File: config.mk
export PLATFORM = asap7
export DESIGN_NAME = sd_spi_port
export DESIGN_NICKNAME = d
export VERILOG_FILES = /design/src/rtl/sd_spi_port.sv
export SDC_FILE = /design/constraint.sdc
export NUM_CORES = 1
export LEC_CHECK = 0
export ABC_AREA = 0
export BUFFER_PORTS_ARGS = -buffer_cell BUFx3_ASAP7_75t_R
export CAP_MARGIN = 20
export CORE_UTILIZATION = 55
export CORNER = BC
export CTS_BUF_LIST = BUFx8_ASAP7_75t_R
export DETAILED_ROUTE_END_ITERATION = 8
export PLACE_DENSITY = 0.87
export SYNTH_ARGS = -nofsm -noshare
export SYNTH_HDL_FRONTEND = slang
export SYNTH_SLANG_ARGS = --single-unit
File: constraint.sdc
# times in ps, capacitances in fF
create_clock -name CLK -period 240 [get_ports CLK]
set_input_delay 12 -clock CLK [delete_from_list [all_inputs] [get_ports CLK]]
set_output_delay 12 -clock CLK [all_outputs]
set_load 5 [all_outputs]
File: src/rtl/sd_spi_port.sv
// SD-card SPI port (mode 0) in the 8086 drive I/O window: DATA, CTRL/STATUS and DIV registers.
// Define SD_DRIVE_IRQ_EN to add the IRQ output that fires when a transfer completes.
module sd_spi_port #(
  parameter logic [7:0]  DIV_RESET   = 8'd99,
  parameter int unsigned SYNC_STAGES = 2
) (
  input  logic       CLK,
  input  logic       RESET_N,
  input  logic       CS,
  input  logic       RD,
  input  logic       WR,
  input  logic [1:0] A,
  input  logic [7:0] DIN,
  output logic [7:0] DOUT,
  output logic       DOUT_EN,
  output logic       SD_SCK,
  output logic       SD_MOSI,
  input  logic       SD_MISO,
  output logic       SD_CS_N
`ifdef SD_DRIVE_IRQ_EN
  ,
  output logic       IRQ
`endif
);

  typedef enum logic [1:0] {S_IDLE, S_LO, S_HI, S_DONE} state_t;

  state_t                       state;
  logic [SYNC_STAGES-1:0][2:0]  sync_q;
  logic [2:0]                   sync_prev;
  logic [2:0]                   strobe_raw;
  logic [2:0]                   strobe_rise;
  logic                         wr_data, wr_ctrl, wr_div;
  logic                         rd_status, rd_data;
  logic [7:0]                   shift, rxdata, div, cnt;
  logic [2:0]                   bitcnt;
  logic                         busy, ovr, irqen, miso_q;

  // Bus strobes are asynchronous to CLK: {write, status read, data read}.
  assign strobe_raw  = {CS & ~WR, CS & ~RD & (A == 2'd1), CS & ~RD & (A == 2'd0)};
  assign strobe_rise = sync_q[SYNC_STAGES-1] & ~sync_prev;

  assign wr_data   = strobe_rise[2] & (A == 2'd0);
  assign wr_ctrl   = strobe_rise[2] & (A == 2'd1);
  assign wr_div    = strobe_rise[2] & (A == 2'd2);
  assign rd_status = strobe_rise[1];
  assign rd_data   = strobe_rise[0];

  always_ff @(posedge CLK or negedge RESET_N) begin
    if (!RESET_N) begin
      sync_q    <= '0;
      sync_prev <= '0;
    end else begin
      sync_q[0] <= strobe_raw;
      for (int unsigned i = 1; i < SYNC_STAGES; i++) begin
        sync_q[i] <= sync_q[i-1];
      end
      sync_prev <= sync_q[SYNC_STAGES-1];
    end
  end

  always_ff @(posedge CLK or negedge RESET_N) begin
    if (!RESET_N) begin
      state   <= S_IDLE;
      shift   <= '1;
      rxdata  <= 8'hFF;
      div     <= DIV_RESET;
      cnt     <= '0;
      bitcnt  <= '0;
      busy    <= 1'b0;
      ovr     <= 1'b0;
      irqen   <= 1'b0;
      miso_q  <= 1'b0;
      SD_SCK  <= 1'b0;
      SD_MOSI <= 1'b1;
      SD_CS_N <= 1'b1;
`ifdef SD_DRIVE_IRQ_EN
      IRQ     <= 1'b0;
`endif
    end else begin
      if (wr_ctrl) begin
        SD_CS_N <= DIN[0];
        irqen   <= DIN[2];
      end
      if (wr_div) div <= DIN;
      // Later assignment wins: an overrun in the same cycle as a STATUS read stays set.
      if (rd_status) ovr <= 1'b0;
      if (wr_data && busy) ovr <= 1'b1;

      unique case (state)
        S_IDLE: begin
          // BUSY is raised on capture; the next cycle presents bit 7 and starts the clock.
          if (busy) begin
            SD_MOSI <= shift[7];
            cnt     <= div;
            bitcnt  <= '0;
            state   <= S_LO;
          end else if (wr_data) begin
            shift <= DIN;
            busy  <= 1'b1;
          end
        end
        S_LO: begin
          if (cnt == 8'd0) begin
            SD_SCK <= 1'b1;
            miso_q <= SD_MISO;
            cnt    <= div;
            state  <= S_HI;
          end else begin
            cnt <= cnt - 8'd1;
          end
        end
        S_HI: begin
          if (cnt == 8'd0) begin
            SD_SCK  <= 1'b0;
            shift   <= {shift[6:0], miso_q};
            SD_MOSI <= (bitcnt == 3'd7) ? 1'b1 : shift[6];
            cnt     <= div;
            bitcnt  <= bitcnt + 3'd1;
            state   <= (bitcnt == 3'd7) ? S_DONE : S_LO;
          end else begin
            cnt <= cnt - 8'd1;
          end
        end
        S_DONE: begin
          rxdata  <= shift;
          busy    <= 1'b0;
          SD_MOSI <= 1'b1;
          state   <= S_IDLE;
        end
        default: state <= S_IDLE;
      endcase

`ifdef SD_DRIVE_IRQ_EN
      if (rd_data || (wr_ctrl && !DIN[2])) IRQ <= 1'b0;
      if (state == S_DONE && irqen) IRQ <= 1'b1;
`endif
    end
  end

  always_comb begin
    DOUT = '0;
    unique case (A)
      2'd0:    DOUT = rxdata;
      2'd1:    DOUT = {4'b0000, ovr, irqen, busy, SD_CS_N};
      2'd2:    DOUT = div;
      default: DOUT = '0;
    endcase
  end

  assign DOUT_EN = CS & ~RD;

endmodule
==> impl_metrics.yaml, run 1 <==
worst_setup_path:
  crit_type: "register to register"
  critical_path.max_fanout: 10
  critPathCaptureType: "register"
  critical_path.slowest_cell: "DFFASRHQNx1"
  arrival_ps: 232
  path_cells: "BUFx3, AND2x2, AOI21x1, AND4x1, AO221x1"
  cp-start-kind: "register"
  cp_slowest_stage_delay_ps: 64
  required_ps: 264
clocking:
  cts_max_level: 2
  clockRootBuffer: "BUFx8"
  numCtsBuffers: 5
  cts_tree: "done"
  ctsResizeCount: 0
  postCtsSetupBuffers: 0
  clk_latency_ps: 38
  clockBufferDepth: 2
  cts_num_sinks: 50
  path_clk_slew_ps: 15
global_route:
  grt_pass1_wl_mm: 1.32
  grt-ovfl-total: 0
  grt_start_max_net_pins: 51
  grt_pass1_vias: 2755
  track_usage_pct: 9.15
yosys:
  netlist_area_um2: 40.9
  ys_ff_latch: 50
  synth_top_cell_area_share_pct: 46.3
  ys_types: 33
  yosys.area.top_type: "DFFASRHQNx1"
  syn_area_per_cell_um2: 0.142
  yosysWarningCount: 1
  synthCells: 288
  seq_area_frac_synth_pct: 46.3
  ys_top_cells_by_area: "DFFASRHQNx1, OA21x2, NAND2x1"
power:
  pwr_density_cell_nw_per_um2: 19100
  power_mw: 0.926
  leakage_nw: 24.8
  irDropWorstVdd_mv: 5.85
drt:
  routed-wl-m3_um: 410
  route.m4.wl_um: 97
  ant_nets: 0
  drt-vias-per-instance: 7.03
  drc: 0
  drt-wirelength-per-cell_um: 1.83
  dr.pass1.iters: 4
  vias: 3092
  dr.first_iter.drc_count: 69
  drt-total-wl_um: 806
  wl_m2_um: 274
  top_layer: "M5"
floorplan:
  core_um2: 71.9
  dieArea_um2: 113
  initial_core_util_pct: 56.9
  io_pins: 28
  rows: 31
  die_x_um: 10.6
  die_y_um: 10.6
final_layout:
  final_layout_size_suffix_gt1_share_pct: 31.0
  most-common-layout-cells: "DFFASRHQNx1, TIEHIx1, INVx1"
  final_cell_area_um2: 48.6
  layout.cells.non_filler: 440
  areaGrowthSynthToFinish_pct: 18.9
  fin_nets: 394
  antennaDiodeCount: 0
  fill_cells: 358
  fin_util_pct: 67.6
timing:
  setup_slack_ps: 32.9
  rsz0062_at_grt: "false"
  finClkSkew_ps: 2.70
  finalCritPeriodShare_pct: 86.3
  period_needed_ps: 207
  setup_viol: 0
  hold_viol_final: 0
  holdWs_ps: 0.190
  tns_ps: 0
  clock.fmax_mhz: 4830
  worst_slew_pin_slew_ps: 137
  slew_viol_final: 0
  relSlewSlack_pct: 57.1
place:
  post-dp-hpwl_um: 591
  place_area_um2: 46.2
  port_buffers: 27
  dp_cells: 415
  pre_cts_ws_ps: 38.2
  gp_congestion: 0.619
outcome:
  status: "finished clean"
run:
  maxCapViolations: 0
worst_hold_path:
  hp-class: "input pin to register"
[kinds of logic after synthesis]
family                 after synthesis  share of synthesized area (%)
AO/OA/AOI/OAI                       96                           26.0
AND/OR/NAND/NOR                     82                           18.9
buffers and inverters               58                           8.24
flip-flops                          50                           46.3
XOR/XNOR                             1                          0.392
other                                1                          0.107
[routing by layer]
| metal | GRT usage (%) | up-vias |
|---|---|---|
| M7 | 0 | - |
| M6 | 0 | 0 |
| M1 | - | 1125 |
| M4 | 2.03 | 27 |
| M5 | 2.34 | 0 |
| M2 | 21.7 | 1684 |
| M3 | 18.5 | 256 |
[path summary, 6_finish.rpt]
| check | start | end | slack [ps] | cells after the start |
|---|---|---|---|---|
| min in group asynchronous | RESET_N | sync_q[2] | 3 | 2 |
| worst max register to register | state[1] | cnt[5] | 33 | 5 |
| worst max-delay path | state[1] | cnt[5] | 33 | 5 |
| worst min register to register | sync_q[1] | sync_q[4] | 31 | 1 |
| max in group asynchronous | RESET_N | div[0] | 173 | 2 |
| worst min-delay path | DIN[4] | div[4] | 0.2 | 3 |
[state kept, by name (all words and copies together), names as in the netlist]
| name | cells |
|---|---|
| cnt | 8 |
| div | 8 |
| rxdata | 8 |
| shift | 8 |
| sync_q | 4 |
| bitcnt | 3 |
| state | 2 |
| sync_prev | 2 |
| SD_CS_N | 1 |
| SD_MOSI | 1 |
| SD_SCK | 1 |
| busy | 1 |
| irqen | 1 |
| miso_q | 1 |
| ovr | 1 |
[what timing repair did]
item                                   in CTS  in global routing
setup endpoints to repair                   0                  0
hold buffers                               16                  2
endpoints found under the hold margin      38                  2
[where the power goes]
| part | total (mW) | switching [mW] | internal, mW |
|---|---|---|---|
| sequential | 0.416 | 0.0657 | 0.350 |
| clock | 0.207 | 0.107 | 0.100 |
| combinational | 0.303 | 0.150 | 0.154 |
[critical path, delay by kind of cell, from the launching register on]
family / cells / cell delay (ps)
buffers and inverters: 1 / 30
AOI/OAI and AO/OA: 2 / 45
DFF: 1 / 64
and+or+nand+nor: 2 / 53
[synth_stat cells]
master / n
DFFASRHQNx1: 50
INVx1: 39
NAND2x1: 25
AO21x1: 24
OA21x2: 22
AND3x1: 20
AOI21x1: 16
OA211x2: 16
AND2x2: 9
BUFx3: 9
BUFx2: 8
AND4x2: 6
NOR2x1: 6
OAI22x1: 5
AND4x1: 4
AO221x1: 3
OAI21x1: 3
OR3x1: 3
OR4x1: 3
AOI211x1: 2
BUFx6f: 2
NOR3x1: 2
AND5x1: 1
AO221x2: 1
AO22x1: 1
AO32x1: 1
AOI22x1: 1
NAND3x1: 1
OA33x2: 1
OR2x2: 1
OR5x1: 1
TIEHIx1: 1
XOR2x2: 1
[cell type report]
cell class                 count  area, µm²  area share, %
timing repair buffer          53       4.37           9.00
sequential                    50       19.0           39.0
inverter                      39       1.71           3.51
tie                           50       2.19           4.50
clock buffer                   5      0.875           1.80
multi-input combinational    179       18.5           38.1
clock inverter                 2      0.175          0.360
tap                           62       1.81           3.72
No activity file was read; power rests on OpenSTA's default activity.
==> inputs of run 2 (changes only) <==
- BUFFER_PORTS_ARGS: -buffer_cell BUFx3_ASAP7_75t_R -> -buffer_cell BUFx2_ASAP7_75t_R
==> run 2 against run 1 <==
Against the previous run: die area is the same; via count shrank 0.74%; largest power group unchanged; highest routed layer unchanged; combinational power shrank 2%; global-route usage grew 0.12 points; total power grew 1.6%; critical path type unchanged.
==> impl_metrics.yaml, run 2 (synthesis gave the netlist of run 1 again) <==
outcome:
  status: "finished clean"
drt:
  wl_m2_um: 277
  dr.first_iter.drc_count: 119
  ant_nets: 0
  dr.pass1.iters: 4
  vias: 3069
  drt-vias-per-instance: 6.94
  drt-wirelength-per-cell_um: 1.86
  route.m4.wl_um: 109
  routed-wl-m3_um: 410
  drt-total-wl_um: 824
  drc: 0
worst_setup_path:
  arrival_ps: 231
  critical_path.slowest_cell: "DFFASRHQNx1"
  critPathTopFamily: "flip-flops"
  cp-start-kind: "register"
  worst-path-buf-inv: 1
  critPathCaptureType: "register"
  critical_path.max_fanout: 10
  path_cells: "BUFx3, AND2x2, AOI21x1, AND4x1, AO221x1"
  reg2regPathDepth: 5
  r2r_start: "state[1]"
  cp_slowest_stage_delay_ps: 63
  r2r_end: "cnt[5]"
  required_ps: 264
  rrSetupSlack_ps: 34
  crit_type: "register to register"
floorplan:
  rows: 31
  initial_core_util_pct: 56.9
  core_um2: 71.9
  die_y_um: 10.6
  die_x_um: 10.6
  dieArea_um2: 113
  io_pins: 28
power:
  irDropWorstVdd_mv: 5.09
  leakage_nw: 24.5
  pwr_density_cell_nw_per_um2: 19400
global_route:
  grt_start_max_net_pins: 44
  grt-ovfl-total: 0
  grt_pass1_wl_mm: 1.34
  track_usage_pct: 9.27
  grt_pass1_vias: 2718
clocking:
  numCtsBuffers: 5
  clockRootBuffer: "BUFx8"
  cts_max_level: 2
  path_clk_slew_ps: 15
  cts_num_sinks: 50
  cts_tree: "done"
  clk_latency_ps: 38
  clockBufferDepth: 2
  ctsResizeCount: 0
timing:
  worst_slew_pin_slew_ps: 172
  finClkSkew_ps: 2.86
  setup_viol: 0
  setup_slack_ps: 33.7
  period_needed_ps: 206
  rsz0062_at_grt: "false"
  tns_ps: 0
  relSlewSlack_pct: 46.4
  finalCritPeriodShare_pct: 86.0
  slew_viol_final: 0
  hold_viol_final: 0
  clock.fmax_mhz: 4850
place:
  post-dp-hpwl_um: 594
  gp_congestion: 0.606
  port_buffers: 27
  pre_cts_ws_ps: 38.2
  dp_cells: 417
worst_hold_path:
  hp-class: "input pin to register"
  whs_path_depth: 3
  min_from: "DIN[3]"
  holdPathEnd: "div[3]"
final_layout:
  fin_nets: 395
  fill_cells: 357
  antennaDiodeCount: 0
  areaGrowthSynthToFinish_pct: 18.6
  most-common-layout-cells: "DFFASRHQNx1, TIEHIx1, BUFx2"
  layout.cells.non_filler: 442
  final_layout_size_suffix_gt1_share_pct: 31.3
run:
  maxCapViolations: 0
-- run 2: power by group --
part	switching, mW	total, mW	internal [mW]
clock	0.108	0.228	0.119
combinational	0.149	0.297	0.148
sequential	0.0669	0.417	0.350
-- run 2: stage by stage --
step	hold slack, ps	power [mW]	utilization, %	area [µm²]
floorplan	-13.8	0.658	-	43.0
finish	1.42	0.942	67.5	48.5
detailed placement	27.1	0.710	64.0	46.0
CTS	0.560	0.940	67.4	48.4
global placement	27.0	0.705	64.0	46.0
global route	0.502	0.968	67.5	48.5
-- run 2: what timing repair did --
item                      in CTS  in global routing
setup buffers                  0                  0
hold endpoints to repair      15                  1
hold buffers                  16                  1
-- run 2: cell type report --
class	instances	area (µm²)	share of cell area, %
inverters	39	1.71	3.52
well taps	62	1.81	3.73
clock inverters	2	0.190	0.391
tie cells	50	2.19	4.51
flip-flops and latches	50	19.0	39.1
clock buffers	6	1.05	2.16
repair buffers	54	4.08	8.42
multi-input cells	179	18.5	38.2
-- run 2: worst reg2reg max path, stage delays in order (launching register included) --
cell and delay, ps:
DFFASRHQNx1 63, BUFx3 30, AND2x2 27, AOI21x1 31, AND4x1 27, AO221x1 15
-- run 2: how the worst max path moves through the flow --
stage          depth (start not counted)      from        end
4_1_cts                                5  state[1]     cnt[5]
3_3_place_gp                           5  state[1]     cnt[5]
2_1_floorplan                          6    cnt[0]  bitcnt[1]
3_5_place_dp                           5  state[1]     cnt[5]
6_report                               5  state[1]     cnt[5]
5_1_grt                                5  state[1]     cnt[5]
-- run 2: metal layers --
metal  vias to the layer above  track usage, %  part of all wire [%]
M1                        1128               -                     -
M2                        1639            22.5                    34
M3                         275            18.3                    50
M4                          27            1.89                    13
M5                           0            2.64                   3.2
M6                           0               0                     0
M7                           -               0                     0
==> inputs of run 3 (changes only) <==
- CORE_ASPECT_RATIO: not set -> 1.2
==> run 3 against run 2 <==
Against the previous run: count of clock-buffer cells in the layout is 1 higher; cell count rose by 1.1%; core utilization is 0.39 points higher; largest power group unchanged; highest routed layer unchanged.
==> impl_metrics.yaml, run 3 (synthesis gave the netlist of run 1 again) <==
clocking:
  numCtsBuffers: 5
  cts_num_sinks: 50
  ctsResizeCount: 0
  cts_tree: "done"
  clk_latency_ps: 38
  cts_max_level: 2
  clockBufferDepth: 2
  path_clk_slew_ps: 15
  clockRootBuffer: "BUFx8"
final_layout:
  final_cell_area_um2: 48.8
  fin_nets: 394
  final_layout_size_suffix_gt1_share_pct: 31.1
  most-common-layout-cells: "DFFASRHQNx1, TIEHIx1, BUFx2"
  antennaDiodeCount: 0
  areaGrowthSynthToFinish_pct: 19.3
timing:
  period_needed_ps: 206
  finClkSkew_ps: 3.18
  clock.fmax_mhz: 4850
  finalCritPeriodShare_pct: 85.8
  relSlewSlack_pct: 67.2
  worst_slew_pin_slew_ps: 105
  slew_viol_final: 0
  holdWs_ps: 2.59
  hold_viol_final: 0
  setup_slack_ps: 34.0
  rsz0062_at_grt: "false"
  tns_ps: 0
  setup_viol: 0
run:
  maxCapViolations: 0
place:
  post-dp-hpwl_um: 578
  gp_congestion: 0.586
  pre_cts_ws_ps: 39.4
  place_area_um2: 46.2
  port_buffers: 27
floorplan:
  dieArea_um2: 113
  die_y_um: 11.4
  rows: 34
  core_um2: 71.9
  initial_core_util_pct: 56.9
  die_x_um: 9.87
  io_pins: 28
worst_setup_path:
  cp-start-kind: "register"
  crit_type: "register to register"
  critical_path.max_fanout: 18
  rrSetupSlack_ps: 34
  reg2regPathDepth: 4
  critPathCaptureType: "register"
  r2r_end: "shift[0]"
  arrival_ps: 229
  required_ps: 263
  r2r_start: "state[1]"
drt:
  dr.pass1.iters: 3
  drt-wirelength-per-cell_um: 1.79
  vias: 3016
  top_layer: "M5"
  route.m4.wl_um: 82
  drt-vias-per-instance: 6.75
  ant_nets: 0
  wl_m2_um: 256
  drc: 0
  drt-total-wl_um: 800
  dr.first_iter.drc_count: 83
  routed-wl-m3_um: 436
power:
  irDropWorstVdd_mv: 5.24
  power_mw: 0.954
  pwr_density_cell_nw_per_um2: 19500
  leakage_nw: 24.6
outcome:
  status: "finished clean"
global_route:
  track_usage_pct: 8.84
  grt-ovfl-total: 0
  grt_start_max_net_pins: 28
  grt_pass1_wl_mm: 1.31
  grt_pass1_vias: 2761
worst_hold_path:
  holdPathEnd: "div[2]"
  min_from: "DIN[2]"
  whs_path_depth: 3
  hp-class: "input pin to register"
==> run 3: cell count changes in the layout (fill, tap and decap cells not counted) <==
cell and delta:
BUFx3 -3, BUFx6f +2, BUFx8 +1, INVx4 -1
==> run 3: final cells by class <==
type	count	area (µm²)
well taps	68	1.98
inverters	39	1.71
clock inverters	1	0.102
clock buffers	7	1.22
flip-flops and latches	50	19.0
multi-input cells	179	18.5
tie cells	50	2.19
fillers	364	23.1
repair buffers	53	4.11
==> run 3: per-layer routing <==
| layer | GRT usage, % | vias up |
|---|---|---|
| M1 | - | 1126 |
| M3 | 19.0 | 216 |
| M2 | 19.7 | 1646 |
| M7 | 0 | - |
| M4 | 1.58 | 28 |
| M5 | 2.61 | 0 |
| M6 | 0 | 0 |
==> run 3: repair_timing <==
item                      4_1_cts  5_1_grt
setup buffers                   0        0
hold endpoints to repair       33        1
hold buffers                   16        1
==> run 3: worst max-delay path, cell delays in order, from the launching register on <==
cell and delay [ps]:
DFFASRHQNx1 66, INVx1 17, NAND2x1 49, OAI21x1 42, AOI21x1 14
==> run 3: where the power goes <==
group / leakage, nW / total (mW) / internal (mW) / switching [mW]
clock: 1.15 / 0.241 / 0.135 / 0.105
sequential: 5.80 / 0.415 / 0.350 / 0.0649
combinational: 17.7 / 0.298 / 0.148 / 0.150
total: 24.6 / 0.954 / 0.633 / 0.320
==> run 3: worst max path at each step <==
stage,from,to,slack [ps],depth (start not counted)
after floorplan,cnt[0],bitcnt[1],57,6
after global placement,state[1],shift[1],44,4
after detailed placement,state[1],shift[0],39,4
after CTS,state[1],shift[0],38,4
after global routing,state[1],shift[0],27,4
final,state[1],shift[0],34,4
==> run 3: through the flow <==
step | utilization (%) | instances
5_1_grt | 67.9 | 447
2_1_floorplan | - | 337
4_1_cts | 67.8 | 446
3_5_place_dp | 64.3 | 422
3_3_place_gp | 64.3 | 422
6_report | 67.9 | 447
